<file path="config.mk">
export PLATFORM = asap7
export DESIGN_NAME = tiger_irq_ctrl
export DESIGN_NICKNAME = d
export VERILOG_FILES = /design/src/rtl/tiger_irq_pkg.sv /design/src/rtl/tiger_irq_prio.sv /design/src/rtl/tiger_irq_ctrl.sv
export SDC_FILE = /design/constraint.sdc
export NUM_CORES = 1
export LEC_CHECK = 0
export ABC_AREA = 1
export BUFFER_PORTS_ARGS = -buffer_cell BUFx2_ASAP7_75t_R
export CORE_MARGIN = 0.75
export CORE_UTILIZATION = 45
export CORNER = TC
export CTS_BUF_LIST = BUFx16f_ASAP7_75t_R
export CTS_CLUSTER_DIAMETER = 8
export DETAILED_ROUTE_END_ITERATION = 6
export PLACE_DENSITY = 0.73
export SLEW_MARGIN = 30
export SYNTH_ARGS = -nofsm -noshare
export SYNTH_HDL_FRONTEND = slang
export SYNTH_SLANG_ARGS = --single-unit
export TNS_END_PERCENT = 10
</file>
<file path="constraint.sdc">
# times in ps, capacitances in fF
create_clock -name clk -period 230 [get_ports clk]
set_clock_uncertainty 5 [all_clocks]
set_input_delay 23 -clock clk [delete_from_list [all_inputs] [get_ports clk]]
set_output_delay 23 -clock clk [all_outputs]
set_load 1 [all_outputs]
</file>
<file path="src/rtl/tiger_irq_pkg.sv">
// Shared definitions for the Tiger interrupt controller:
// CSR word addresses, CTRL/ID bit positions and the FSM state type.
package tiger_irq_pkg;

    localparam logic [2:0] ADDR_RAW    = 3'd0;
    localparam logic [2:0] ADDR_ENABLE = 3'd1;
    localparam logic [2:0] ADDR_EDGE   = 3'd2;
    localparam logic [2:0] ADDR_CLEAR  = 3'd3;
    localparam logic [2:0] ADDR_CTRL   = 3'd4;
    localparam logic [2:0] ADDR_ID     = 3'd5;
    localparam logic [2:0] ADDR_EOI    = 3'd6;

    localparam int CTRL_GIE   = 0;
    localparam int CTRL_INSVC = 1;
    localparam int ID_VALID   = 31;

    typedef enum logic [1:0] {
        ST_IDLE    = 2'd0,
        ST_ASSERT  = 2'd1,
        ST_SERVICE = 2'd2
    } irq_state_e;

endpackage

</file>
<file path="src/rtl/tiger_irq_prio.sv">
// Lowest-index-wins priority encoder (combinational).
// Ports: req_i (request vector), valid_o (any request), id_o (winner index).
module tiger_irq_prio
    import tiger_irq_pkg::*;
#(
    parameter int N_IRQ = 8,
    parameter int IDW   = (N_IRQ > 1) ? $clog2(N_IRQ) : 1
) (
    input  logic [N_IRQ-1:0] req_i,
    output logic             valid_o,
    output logic [IDW-1:0]   id_o
);

    // Scan from the top down so the lowest set index is written last.
    always_comb begin
        valid_o = 1'b0;
        id_o    = '0;
        for (int i = N_IRQ - 1; i >= 0; i--) begin
            if (req_i[i]) begin
                valid_o = 1'b1;
                id_o    = IDW'(i);
            end
        end
    end

endmodule

</file>
<file path="src/rtl/tiger_irq_ctrl.sv">
// Tiger interrupt controller: per-line capture (level/edge), enable mask,
// lowest-index priority, non-nesting request/ack/EOI handshake, Avalon-MM CSRs.
// Ports: clk, reset_n (async, active-low), irq_in (peripheral lines),
//   avs_* (CSR slave, read latency 1), cpu_irq/cpu_irq_id/cpu_irq_ack (CPU side).
module tiger_irq_ctrl
    import tiger_irq_pkg::*;
#(
    parameter int N_IRQ = 8,
    parameter int IDW   = (N_IRQ > 1) ? $clog2(N_IRQ) : 1
) (
    input  logic             clk,
    input  logic             reset_n,
    input  logic [N_IRQ-1:0] irq_in,
    input  logic [2:0]       avs_address,
    input  logic             avs_read,
    input  logic             avs_write,
    input  logic [31:0]      avs_writedata,
    output logic [31:0]      avs_readdata,
    output logic             cpu_irq,
    output logic [IDW-1:0]   cpu_irq_id,
    input  logic             cpu_irq_ack
);

    logic [N_IRQ-1:0] raw_q, raw_d;
    logic [N_IRQ-1:0] enable_q;
    logic [N_IRQ-1:0] edge_q;
    logic [N_IRQ-1:0] prev_q;
    logic             gie_q;
    irq_state_e       state_q, state_d;
    logic             irq_q, irq_d;
    logic [IDW-1:0]   id_q, id_d;
    logic [31:0]      rdata_q, rdata_d;

    logic [N_IRQ-1:0] wdata_n;
    logic [N_IRQ-1:0] clr_mask;
    logic [N_IRQ-1:0] ack_mask;
    logic [N_IRQ-1:0] rise;
    logic [N_IRQ-1:0] active;
    logic             win_valid;
    logic [IDW-1:0]   win_id;
    logic             wr_enable, wr_edge, wr_clear;
    logic             wr_ctrl, wr_eoi;
    logic             ack_fire;
    logic             gie_off_wr;
    logic             unused_wdata;

    assign unused_wdata = ^avs_writedata;
    assign wdata_n      = avs_writedata[N_IRQ-1:0];

    assign wr_enable = avs_write && (avs_address == ADDR_ENABLE);
    assign wr_edge   = avs_write && (avs_address == ADDR_EDGE);
    assign wr_clear  = avs_write && (avs_address == ADDR_CLEAR);
    assign wr_ctrl   = avs_write && (avs_address == ADDR_CTRL);
    assign wr_eoi    = avs_write && (avs_address == ADDR_EOI);

    assign gie_off_wr = wr_ctrl && !avs_writedata[CTRL_GIE];
    assign ack_fire   = (state_q == ST_ASSERT) && cpu_irq_ack;

    assign clr_mask = wr_clear ? wdata_n : '0;
    assign ack_mask = ack_fire ? (N_IRQ'(1) << id_q) : '0;
    assign rise     = irq_in & ~prev_q;

    // Edge lines: a new rising edge wins over any clear in the same cycle.
    assign raw_d = (edge_q & (rise | (raw_q & ~(clr_mask | ack_mask))))
                 | (~edge_q & irq_in);

    assign active = raw_q & enable_q;

    tiger_irq_prio #(
        .N_IRQ (N_IRQ),
        .IDW   (IDW)
    ) u_prio (
        .req_i   (active),
        .valid_o (win_valid),
        .id_o    (win_id)
    );

    // ID is latched only on entry to ASSERT and then frozen until the
    // next request, so a dropping or pre-empting line cannot change it.
    always_comb begin
        state_d = state_q;
        id_d    = id_q;
        unique case (state_q)
            ST_IDLE: begin
                if (gie_q && win_valid) begin
                    state_d = ST_ASSERT;
                    id_d    = win_id;
                end
            end
            ST_ASSERT: begin
                if (cpu_irq_ack) begin
                    state_d = ST_SERVICE;
                end else if (gie_off_wr) begin
                    state_d = ST_IDLE;
                end
            end
            ST_SERVICE: begin
                if (wr_eoi) begin
                    state_d = ST_IDLE;
                end
            end
            default: state_d = ST_IDLE;
        endcase
        irq_d = (state_d == ST_ASSERT);
    end

    // Read data reflects pre-edge register values; held between reads.
    always_comb begin
        rdata_d = rdata_q;
        if (avs_read) begin
            rdata_d = '0;
            unique case (avs_address)
                ADDR_RAW:    rdata_d = 32'(raw_q);
                ADDR_ENABLE: rdata_d = 32'(enable_q);
                ADDR_EDGE:   rdata_d = 32'(edge_q);
                ADDR_CTRL: begin
                    rdata_d[CTRL_GIE]   = gie_q;
                    rdata_d[CTRL_INSVC] = (state_q == ST_SERVICE);
                end
                ADDR_ID: begin
                    if (state_q != ST_IDLE) begin
                        rdata_d[ID_VALID] = 1'b1;
                        rdata_d[IDW-1:0]  = id_q;
                    end
                end
                default: rdata_d = '0;
            endcase
        end
    end

    always_ff @(posedge clk or negedge reset_n) begin
        if (!reset_n) begin
            raw_q    <= '0;
            enable_q <= '0;
            edge_q   <= '0;
            prev_q   <= '0;
            gie_q    <= 1'b0;
            state_q  <= ST_IDLE;
            irq_q    <= 1'b0;
            id_q     <= '0;
            rdata_q  <= '0;
        end else begin
            raw_q   <= raw_d;
            prev_q  <= irq_in;
            state_q <= state_d;
            irq_q   <= irq_d;
            id_q    <= id_d;
            rdata_q <= rdata_d;
            if (wr_enable) begin
                enable_q <= wdata_n;
            end
            if (wr_edge) begin
                edge_q <= wdata_n;
            end
            if (wr_ctrl) begin
                gie_q <= avs_writedata[CTRL_GIE];
            end
        end
    end

    assign avs_readdata = rdata_q;
    assign cpu_irq      = irq_q;
    assign cpu_irq_id   = id_q;

endmodule

</file>
<file path="asap7_excerpts/config.mk">
# Some lines of asap7/config.mk
# A value set with ?= is a default, which the design's own settings replace.
export DONT_USE_CELLS          = *x1p*_ASAP7* *xp*_ASAP7*
export DONT_USE_CELLS          += SDF* ICG*
export PLACE_DENSITY ?= 0.60
export MIN_ROUTING_LAYER       ?= M2
export MIN_CLK_ROUTING_LAYER   ?= M4
export MAX_ROUTING_LAYER       ?= M7
</file>
<file path="asap7_excerpts/tech.lef">
# Some lines of asap7/lef/asap7_tech_1x_201209.lef
LAYER M2
  TYPE ROUTING ;
  DIRECTION HORIZONTAL ;
  WIDTH 0.018 ;
  PITCH 0.045 0.036 ;
END M2
LAYER M3
  TYPE ROUTING ;
  DIRECTION VERTICAL ;
  PITCH 0.036 ;
  WIDTH 0.018 ;
END M3
LAYER M4
  TYPE ROUTING ;
  DIRECTION HORIZONTAL ;
  PITCH 0.048 ;
  WIDTH 0.024 ;
END M4
LAYER M5
  TYPE ROUTING ;
  DIRECTION VERTICAL ;
  PITCH 0.048 ;
  WIDTH 0.024 ;
END M5
LAYER M6
  TYPE ROUTING ;
  DIRECTION HORIZONTAL ;
  PITCH 0.064 ;
  WIDTH 0.032 ;
END M6
LAYER M7
  TYPE ROUTING ;
  DIRECTION VERTICAL ;
  PITCH 0.064 ;
  WIDTH 0.032 ;
  TYPE ROUTING ;
  DIRECTION VERTICAL ;
END M7
# Some lines of asap7/lef/asap7sc7p5t_28_R_1x_220121a.lef
SITE asap7sc7p5t
  CLASS CORE ;
  SIZE 0.054 BY 0.270 ;
END asap7sc7p5t
</file>
<file path="asap7_excerpts/setRC.tcl">
# Some lines of asap7/setRC.tcl
# Resistance in kohm and capacitance in fF, per um of wire. Final timing uses extracted values instead.
set_layer_rc -layer M2 -resistance 4.62311E-02 -capacitance 1.84542E-01
set_layer_rc -layer M3 -resistance 3.63251E-02 -capacitance 1.53955E-01
set_layer_rc -layer M4 -resistance 2.03083E-02 -capacitance 1.89434E-01
set_layer_rc -layer M5 -resistance 1.93005E-02 -capacitance 1.71593E-01
set_layer_rc -layer M6 -resistance 1.18619E-02 -capacitance 1.76146E-01
set_layer_rc -layer M7 -resistance 1.25311E-02 -capacitance 1.47030E-01
set_wire_rc -signal -resistance 3.23151E-02 -capacitance 1.73323E-01
set_wire_rc -clock -resistance 5.13971E-02 -capacitance 1.44549E-01
</file>
<file path="asap7_excerpts/cells.lib">
/* An excerpt, not the whole library; the values are those that the flow read. It holds, for a
   selection of cell families, the type with the most instances after synthesis of the first run. It
   also covers part of the worst setup path after layout of the first run. Delay tables are given
   for some arcs of that path. Units and nominal conditions, the same in each file, are given once.
   Everything else is left out. */
/* asap7/lib/NLDM/asap7sc7p5t_INVBUF_RVT_TT_nldm_220122.lib.gz */
library (asap7sc7p5t_INVBUF_RVT_TT_nldm_211120) {
  delay_model : table_lookup;
  capacitive_load_unit (1,ff);
  leakage_power_unit : "1pW";
  time_unit : "1ps";
  voltage_unit : "1V";
  nom_temperature : 25;
  nom_voltage : 0.7;
  operating_conditions (PVT_0P7V_25C) {
    process : 1;
    temperature : 25;
    voltage : 0.7;
  }
  lu_table_template (delay_template_7x7_x1) {
    variable_1 : input_net_transition;
    variable_2 : total_output_net_capacitance;
  }
  cell (BUFx3_ASAP7_75t_R) {
    area : 0.08748;
    pin (Y) {
      direction : output;
      function : "A";
      timing () {
        related_pin : "A";
        timing_sense : positive_unate;
        timing_type : combinational;
        cell_rise (delay_template_7x7_x1) {
          index_1 ("5, 10, 20, 40, 80, 160, 320");
          index_2 ("1.44, 2.88, 5.76, 11.52, 23.04, 46.08, 92.16");
          values ( \
            "15.3359, 17.743, 21.9643, 29.8402, 45.2127, 75.7325, 136.685", \
            "17.108, 19.5031, 23.7218, 31.6066, 46.9681, 77.5072, 138.462", \
            "20.3993, 22.7706, 26.961, 34.7612, 50.1283, 80.6707, 141.619", \
            "25.6271, 28.069, 32.3295, 40.228, 55.5787, 85.9752, 146.954", \
            "32.6833, 35.2581, 39.5581, 47.4627, 62.842, 93.3083, 154.336", \
            "41.9449, 44.8229, 49.3642, 57.2867, 72.6131, 103.187, 164.469", \
            "53.6869, 56.99, 62.0785, 70.2437, 85.4655, 115.86, 176.886" \
          );
        }
      }
    }
    pin (A) {
      direction : input;
      capacitance : 0.62959;
    }
  }
  cell (INVx1_ASAP7_75t_R) {
    area : 0.04374;
    leakage_power () {
      value : 51.1588;
    }
    pin (Y) {
      direction : output;
      function : "!A";
      timing () {
        related_pin : "A";
        timing_sense : negative_unate;
        timing_type : combinational;
        cell_rise (delay_template_7x7_x1) {
          index_1 ("5, 10, 20, 40, 80, 160, 320");
          index_2 ("0.72, 1.44, 2.88, 5.76, 11.52, 23.04, 46.08");
          values ( \
            "6.90715, 9.84125, 15.5755, 26.9756, 49.6911, 95.0852, 185.841", \
            "8.69936, 11.6159, 17.3129, 28.738, 51.4415, 96.774, 187.526", \
            "11.5932, 15.2686, 21.1646, 32.4575, 55.0418, 100.506, 191.151", \
            "15.6899, 20.6986, 28.2361, 39.9619, 62.513, 107.798, 198.791", \
            "21.0838, 28.1233, 38.7407, 54.3196, 77.9532, 123.03, 213.516", \
            "28.5652, 38.3047, 53.061, 74.7708, 106.1, 154.007, 243.749", \
            "38.8422, 52.0426, 72.259, 102.852, 146.785, 210.057, 305.864" \
          );
        }
      }
    }
    pin (A) {
      direction : input;
      capacitance : 0.619928;
    }
  }
}
/* asap7/lib/NLDM/asap7sc7p5t_SEQ_RVT_TT_nldm_220123.lib */
library (asap7sc7p5t_SEQ_RVT_TT_nldm_220123) {
  cell (DFFASRHQNx1_ASAP7_75t_R) {
    area : 0.37908;
    leakage_power () {
      value : 288.555;
    }
    pin (QN) {
      direction : output;
      function : "IQN";
    }
    pin (CLK) {
      direction : input;
      capacitance : 0.462899;
    }
    pin (D) {
      direction : input;
      capacitance : 0.561679;
    }
    pin (RESETN) {
      direction : input;
      capacitance : 0.73979;
    }
    pin (SETN) {
      direction : input;
      capacitance : 1.07945;
    }
    ff (IQN,IQNN) {
      clear : "!SETN";
      clocked_on : "CLK";
      next_state : "!D";
      preset : "!RESETN";
    }
  }
}
/* asap7/lib/NLDM/asap7sc7p5t_SIMPLE_RVT_TT_nldm_211120.lib.gz */
library (asap7sc7p5t_SIMPLE_RVT_TT_nldm_211120) {
  cell (NOR2x1_ASAP7_75t_R) {
    area : 0.08748;
    leakage_power () {
      value : 82.0628;
    }
    pin (Y) {
      direction : output;
      function : "(!A * !B)";
    }
    pin (A) {
      direction : input;
      capacitance : 1.00136;
    }
    pin (B) {
      direction : input;
      capacitance : 1.01718;
    }
  }
}
</file>
Use of the excerpt's cells after synthesis of the first run
- cells by type (cell ; count ; area (sq um)):
    DFFASRHQNx1 ; 47 ; 17.817
    NOR2x1 ; 41 ; 3.587
    INVx1 ; 29 ; 1.268
    types not in the excerpt (24) ; 160 ; 16.082
    all cells ; 277 ; 38.754

Cell delays on the worst setup path of the routed design of the first run
With extracted wires. A load is pins plus wire; the timer also models wire resistance, so a delay can differ from the table's value at that load.
- kind: reg-to-output
- launch clock arrival: 39.4 ps
- arcs (cell ; arc ; edge in and out ; wire delay to the input (ps) ; slew at the input (ps) ; load (fF) ; arc delay (ps) ; arrival at the output (ps)):
    DFFASRHQNx1 ; CLK->QN ; rise->fall ; 0.0 ; 11.1 ; 4.03 ; 74.4 ; 113.8
    INVx1 ; A->Y ; fall->rise ; 0.4 ; 47.7 ; 1.32 ; 21.2 ; 135.4
    BUFx3 ; A->Y ; rise->rise ; 0.1 ; 24.0 ; 5.78 ; 27.3 ; 162.7
    BUFx2 ; A->Y ; rise->rise ; 2.0 ; 23.2 ; 1.20 ; 22.5 ; 187.2
- arrival time: 187.3 ps
- data required time: 202.0 ps
- path slack: 14.7 ps

==> results of run 1 <==
==> final cells by class <==
cell class	count	share of cell area, %
tie	70	6.36
sequential	47	37.0
multi-input combinational	168	35.8
tap	68	4.12
inverter	33	3.24
clock inverter	3	0.393
clock buffer	5	3.33
timing repair buffer	62	9.78
==> worst register-to-register path, stage by stage (launching register included) <==
cell and delay [ps]:
DFFASRHQNx1 71, NAND2x1 22, OR2x2 33, AOI21x1 32, OA21x2 34
==> cells in the final DEF, fill, tap and decap left out, drive strengths merged <==
| master | n |
|---|---|
| OAI21 | 23 |
| NOR2 | 42 |
| OAI22 | 6 |
| AND4 | 9 |
| AO21 | 23 |
| AND2 | 2 |
| AOI211 | 2 |
| INV | 36 |
| OA21 | 11 |
| OR2 | 7 |
| NAND2 | 19 |
| AND3 | 6 |
| TIEHI | 47 |
| BUF | 67 |
| TIELO | 23 |
| AOI21 | 9 |
| DFFASRHQN | 47 |
| OA22 | 5 |
| AOI22 | 4 |
==> logic make-up (layout without fill, tap and decap cells) <==
| logic type | Yosys count | after routing |
|---|---|---|
| simple gates | 85 | 85 |
| flops | 47 | 47 |
| compound gates | 83 | 83 |
| buf+inv | 60 | 103 |
| other cells | 2 | 70 |
==> per-stage QoR <==
stage	cell area [µm²]	setup WS, ps	hold WS (ps)
after floorplan	41.7	28.9	-3.16
after global placement	45.1	18.7	25.5
after detailed placement	45.1	16.2	25.7
after CTS	48.2	16.9	1.05
after global routing	48.2	9.93	0.793
final	48.2	14.7	0.788
==> worst paths after layout <==
path                                        startpoint                           to  slack, ps  cells past startpoint
max                          cpu_irq_id[0]$_DFFE_PN0P_                cpu_irq_id[0]         15                      3
min                                   avs_writedata[4]        edge_q[4]$_DFFE_PN0P_        0.8                      2
max reg2reg                       state_q[1]$_DFF_PN0_    cpu_irq_id[2]$_DFFE_PN0P_         15                      4
min reg2reg                avs_readdata[7]$_DFFE_PN0P_  avs_readdata[7]$_DFFE_PN0P_         53                      1
max in group asynchronous                      reset_n    cpu_irq_id[0]$_DFFE_PN0P_        138                      3
min in group asynchronous                      reset_n           raw_q[4]$_DFF_PN0_          1                      2
==> power groups by stage <==
stage               sequential [µW]  clock (µW)  combinational (µW)
floorplan                       328           0                 203
global placement                331           0                 264
detailed placement              332           0                 268
CTS                             329         250                 273
global route                    333         258                 289
finish                          329         249                 274
==> sequential cells by signal (all words and copies together), names as in the netlist <==
| name | flops |
|---|---|
| avs_readdata | 9 |
| state_q | 1 |
| enable_q | 8 |
| edge_q | 8 |
| raw_q | 8 |
| cpu_irq_id | 3 |
| cpu_irq | 1 |
| prev_q | 8 |
| gie_q | 1 |
==> per-layer routing <==
layer	up-vias	wire (µm)
M1	1042	-
M2	1495	267
M3	165	351
M4	30	89
M5	0	23
M6	0	0
M7	-	0
==> results_dict.tcl, run 1 <==
set metrics [dict create \
    status "completed" \
    grt_start_max_net_pins 30 \
    cp_cell_sequence "INVx1 > BUFx3 > BUFx2" \
    postRouteAntennaNets 0 \
    synth_xor_area_share_pct 0 \
    design.portCount 84 \
    p_int_uw 547 \
    yosysTopAreaCellShare_pct 46.0 \
    core_um2 84.8 \
    path_max_fanout 6 \
    yosysSeqAreaShare_pct 46.0 \
    yosys_register_bits 47 \
    gp_congestion 0.549 \
    cts_resized 0 \
    wl_um 732 \
    fin_setup_tns_ps 0 \
    vias_per_cell 5.99 \
    synth_cell_types 27 \
    post-route-period-util_pct 93.6 \
    fin_cells 456 \
    synthAdderAreaFrac_pct 0 \
    synth_comb_area_leader "compound AO/OA/AOI/OAI gates" \
    overflow 0 \
    fillers 463 \
    synthMostInstantiatedCell "DFFASRHQNx1" \
    die_h_um 10.8 \
    cts_setup_buffers 0 \
    seq_area_um2 17.8 \
    totalPowerFinal_uw 852 \
    gr-usage-all-layers_pct 8.16 \
    cts_buffers 5 \
    cts_buffer_depth 2 \
    postCtsHoldBufs 17 \
    die_x_um 10.8 \
    drv_slew 0 \
    synth_warnings 1 \
    worstSetupStartpointType "register" \
    rsz0062_at_grt "no" \
    path_class "register to output port" \
    powerDensity_mw_per_mm2 17700 \
    cp_num_buf_inv 3 \
    max_slew_margin_pct 72.9 \
    grt_pass1_vias 2480 \
    hpwlAfterDp_um 570 \
    swShare_pct 35.8 \
    p_switching_uw 305 \
    dr_total_vias 2732 \
    clock_power_share_pct 29.2 \
    grt_util_m3_pct 16.1 \
    cts.sinks 47 \
    port_buffers 36 \
    final_util_pct 56.8 \
    ys_async_sr_fraction_pct 100 \
    drv_cap 0 \
    rows 34 \
    fmax_mhz 4640 \
    tritoncts "done" \
    cp.required_ps 202 \
    initial_core_util_pct 45.7 \
    grt_pass1_wl_um 1190 \
    yosysTopAreaCell "DFFASRHQNx1" \
    clk_transition_reported_paths_ps 12 \
    die_area_um2 116 \
    finalWorstPathRequiredPeriod_ps 215 \
    drc 0 \
    setup_viol 0 \
    slowest_stage "DFFASRHQNx1" \
    avgSynthCellArea_um2 0.140 \
    multi_input_comb_area_um2 17.2 \
    drive_above_1_share_pct 26.8 \
    ir_drop_uv 6350 \
    final-hold-violation-count 0 \
    drt-pass1-iter-count 2 \
    cts_htree_levels 2 \
    synth_common_cells "47 x DFFASRHQNx1, 41 x NOR2x1, 29 x INVx1, 26 x BUFx2, 23 x OAI21x1" \
    pwr-share-seq_pct 38.6 \
    cpLargestDelayFamily "flip-flops" \
    p_leak_uw 0.0299 \
    wl_per_cell_um 1.61 \
    top_usage_layer "M2" \
    nets 435 \
    synth_cells 277 \
    synth.area.top_cells "DFFASRHQNx1 46%, NOR2x1 9.3%, OAI21x1 6.9%" \
    tightest_slew_ps 86.8 \
    area_growth_pct 24.3 \
    grt_util_m2_pct 19.7 \
    hold_class "input pin to register" \
    grtUsagem4_pct 2.21 \
    synth_compound_area_share_pct 24.4 \
    combPwrFrac_pct 32.2 \
    antenna_cells 0 \
    synth_flop_cell "DFFASRHQNx1" \
    synthSimpleGateAreaFrac_pct 20.1 \
    drt-initial-drc-count 42 \
    insertion_delay_ps 41 \
    dp_cells 431 \
    crit_path_max_incr_delay_ps 74 \
    cp-end-kind "output port" \
    root_buffer "BUFx16f" \
    syn_area_um2 38.8 \
    arrival_ps 187 \
]
Note: power is estimated with default switching activity, not from simulation.
==> run 2: changes to the inputs <==
--- a/config.mk
+++ b/config.mk
@@ -5,15 +5,16 @@
 export SDC_FILE = /design/constraint.sdc
 export NUM_CORES = 1
 export LEC_CHECK = 0
-export ABC_AREA = 1
 export BUFFER_PORTS_ARGS = -buffer_cell BUFx2_ASAP7_75t_R
+export CELL_PAD_IN_SITES_DETAIL_PLACEMENT = 1
+export CELL_PAD_IN_SITES_GLOBAL_PLACEMENT = 1
 export CORE_MARGIN = 0.75
-export CORE_UTILIZATION = 45
+export CORE_UTILIZATION = 42
 export CORNER = TC
 export CTS_BUF_LIST = BUFx16f_ASAP7_75t_R
 export CTS_CLUSTER_DIAMETER = 8
 export DETAILED_ROUTE_END_ITERATION = 6
-export PLACE_DENSITY = 0.73
+export PLACE_DENSITY = 0.84
 export SLEW_MARGIN = 30
 export SYNTH_ARGS = -nofsm -noshare
 export SYNTH_HDL_FRONTEND = slang
==> constraint.sdc (replaced) <==
# times in ps, capacitances in fF
create_clock -name clk -period 210 [get_ports clk]
set_clock_uncertainty 5 [all_clocks]
set_input_delay 21 -clock clk [delete_from_list [all_inputs] [get_ports clk]]
set_output_delay 21 -clock clk [all_outputs]
set_load 1 [all_outputs]
==> run 2 against run 1 <==
Net effect:
- the run now ends with setup timing unresolved
- global-route usage rose by 0.60 points
- sequential cell count unchanged
- core utilization down 1.3 points
- sequential share of layout area is 1.3 points lower
- die area increased by 4.7%
- count of clock-buffer cells in the layout is the same
- sequential power rose by 8.5%
- cell area grew 3.5%
- clock power up 8%
==> results_dict.tcl, run 2 <==
set metrics [dict create \
    gp_congestion 0.562 \
    cts_htree_levels 2 \
    drc 0 \
    gr-usage-all-layers_pct 8.76 \
    worst_slack_ps -4.42 \
    r2r_cells 5 \
    p_leak_uw 0.0336 \
    setup_viol 5 \
    synth_cell_types 38 \
    r2r_end "raw_q[5]$_DFF_PN0_" \
    hpwlAfterDp_um 651 \
    antenna_cells 0 \
    cp_cell_sequence "BUFx3 > BUFx6f > OR3x1 > OR3x1 > AO21x1" \
    yosysTopAreaCellShare_pct 46.7 \
    cts_buffer_depth 2 \
    rows 35 \
    r2r_start "cpu_irq$_DFF_PN0_" \
    cts_buffers 5 \
    arrival_ps 243 \
    tritoncts "done" \
    drt-initial-drc-count 44 \
    tightest_slew_ps 88.7 \
    nets 445 \
    die_x_um 11.0 \
    final_util_pct 55.5 \
    drive_above_1_share_pct 39.4 \
    synth_flop_cell "DFFASRHQNx1" \
    worstSetupStartpointType "register" \
    synth.area.top_cells "DFFASRHQNx1 47%, AO21x1 6.9%, OA21x2 5.6%" \
    finalWorstPathRequiredPeriod_ps 214 \
    layout_commonest_cell "BUFx2" \
    drt-pass1-iter-count 3 \
    hold_class "input pin to register" \
    fmax_mhz 4660 \
    cp_num_cells 5 \
    drv_slew 0 \
    slowest_stage "DFFASRHQNx1" \
    root_buffer "BUFx16f" \
    initial_core_util_pct 42.5 \
    critPathMostFrequentCell "OR3x1" \
    syn_area_um2 38.1 \
    design.portCount 84 \
    layout_common_cells "57 x BUFx2, 47 x DFFASRHQNx1, 47 x TIEHIx1" \
    yosysSeqAreaShare_pct 46.7 \
    ys_async_sr_fraction_pct 100 \
    area_growth_pct 30.8 \
    status "finished, violations left" \
    wl_per_cell_um 1.81 \
    totalPowerFinal_uw 1040 \
    yosysTopAreaCell "DFFASRHQNx1" \
    ir_drop_uv 6820 \
    powerDensity_mw_per_mm2 20800 \
    grt_pass1_wl_um 1350 \
    path_max_fanout 4 \
    path_class "register to register" \
    synth_warnings 1 \
    violations "setup timing" \
    ff2ff_setup_slack_ps -4 \
    max_slew_margin_pct 72.3 \
    avgSynthCellArea_um2 0.148 \
    dp_cells 437 \
    crit_path_max_incr_delay_ps 60 \
    synthMostInstantiatedCell "DFFASRHQNx1" \
    clk_transition_reported_paths_ps 11 \
    worstSetupStartpoint "cpu_irq$_DFF_PN0_" \
    wl_um 849 \
    grt_start_max_net_pins 48 \
    synth_common_cells "47 x DFFASRHQNx1, 30 x AO21x1, 24 x BUFx2, 21 x OA21x2, 19 x INVx1" \
    cpLargestDelayFamily "simple AND/OR/NAND/NOR gates" \
    synth_cells 257 \
    fin_cells 468 \
    largest_register_ffs 9 \
    grt_pass1_vias 2862 \
    yosys_register_bits 47 \
    vias_per_cell 6.10 \
    core_um2 89.8 \
    insertion_delay_ps 41 \
    final-hold-violation-count 0 \
    drv_cap 0 \
    overflow 0 \
    cts.sinks 47 \
    cp_num_buf_inv 2 \
    cp.required_ps 239 \
    port_buffers 36 \
    cp-end-kind "register" \
    die_h_um 11.0 \
    cp-endpoint "raw_q[5]$_DFF_PN0_" \
    die_area_um2 122 \
    dr_total_vias 2856 \
    rsz0062_at_grt "yes" \
    post-route-period-util_pct 102 \
    postRouteAntennaNets 0 \
]
[run 2: changes by cell type after synthesis, sizes merged, moves of 5 or more]
cell | previous run | this run
OA22 | 5 | 0
AND2 | 2 | 11
AND4 | 9 | 3
NOR2 | 42 | 16
AO21 | 23 | 31
OA21 | 11 | 21
INV | 33 | 22
BUF | 27 | 32
AOI211 | 2 | 8
AND3 | 6 | 0
OR3 | 0 | 15
OAI21 | 23 | 1
NAND2 | 19 | 12
[run 2: worst min-delay path by stage]
| stage | end | startpoint | slack [ps] | depth (start not counted) |
|---|---|---|---|---|
| after floorplan | avs_readdata[0]$_DFFE_PN0P_ | reset_n | -5 | 0 |
| after global placement | prev_q[6]$_DFF_PN0_ | irq_in[6] | 23 | 1 |
| after detailed placement | prev_q[6]$_DFF_PN0_ | irq_in[6] | 23 | 1 |
| after CTS | cpu_irq$_DFF_PN0_ | cpu_irq_ack | 0.3 | 3 |
| after global routing | enable_q[5]$_DFFE_PN0P_ | avs_writedata[5] | 0.07 | 2 |
| final | enable_q[5]$_DFFE_PN0P_ | avs_writedata[5] | 2 | 2 |
[run 2: metrics by stage]
step | area (µm²) | setup TNS (ps) | worst slack [ps] | hold slack [ps]
2_1_floorplan | 41.1 | -63.7 | -23.9 | -5.16
3_3_place_gp | 46.3 | -15.1 | -9.23 | 22.8
3_5_place_dp | 46.3 | -25.7 | -13.5 | 23.1
4_1_cts | 49.5 | -16.0 | -7.38 | 0.302
5_1_grt | 49.9 | -63.0 | -9.29 | 0.0661
6_report | 49.9 | -16.5 | -4.42 | 1.89
[run 2: cells by family (layout without fill, tap and decap cells)]
| kind of cell | after synthesis | after routing | synth area share (%) |
|---|---|---|---|
| AND/OR/NAND/NOR | 70 | 70 | 16.9 |
| other | 2 | 70 | 0.229 |
| AO/OA/AOI/OAI | 84 | 84 | 25.6 |
| flip-flops | 47 | 47 | 46.7 |
| buffers and inverters | 54 | 127 | 10.6 |
[run 2: timing repair]
action / in CTS / in global routing
setup buffers: 1 / 1
endpoints found under the hold margin: 17 / 3
resized for setup: 1 / 4
hold buffers: 18 / 3
pin swaps: 6 / 7
setup endpoints to repair: 3 / 16
[run 2: routing by layer]
| layer | GRT usage, % | vias to the layer above | wire (µm) |
|---|---|---|---|
| M7 | 0 | - | 0 |
| M5 | 2.43 | 0 | 28 |
| M1 | - | 1077 | - |
| M3 | 19.2 | 160 | 447 |
| M4 | 2.27 | 37 | 73 |
| M2 | 18.6 | 1582 | 300 |
| M6 | 0 | 0 | 0 |
[run 2: cell type report]
class	instances	area, µm²
Sequential cell	47	17.8
Clock inverter	3	0.146
Multi-Input combinational cell	154	16.3
Clock buffer	5	1.60
Tie cell	70	3.06
Fill cell	671	39.9
Tap cell	70	2.04
Inverter	22	1.11
Timing Repair Buffer	97	7.83
[run 2: where the power goes]
| part | switching (µW) | leakage (µW) | internal (µW) |
|---|---|---|---|
| clock | 101 | 0.00266 | 167 |
| combinational | 195 | 0.0225 | 217 |
| sequential | 49.0 | 0.00844 | 308 |
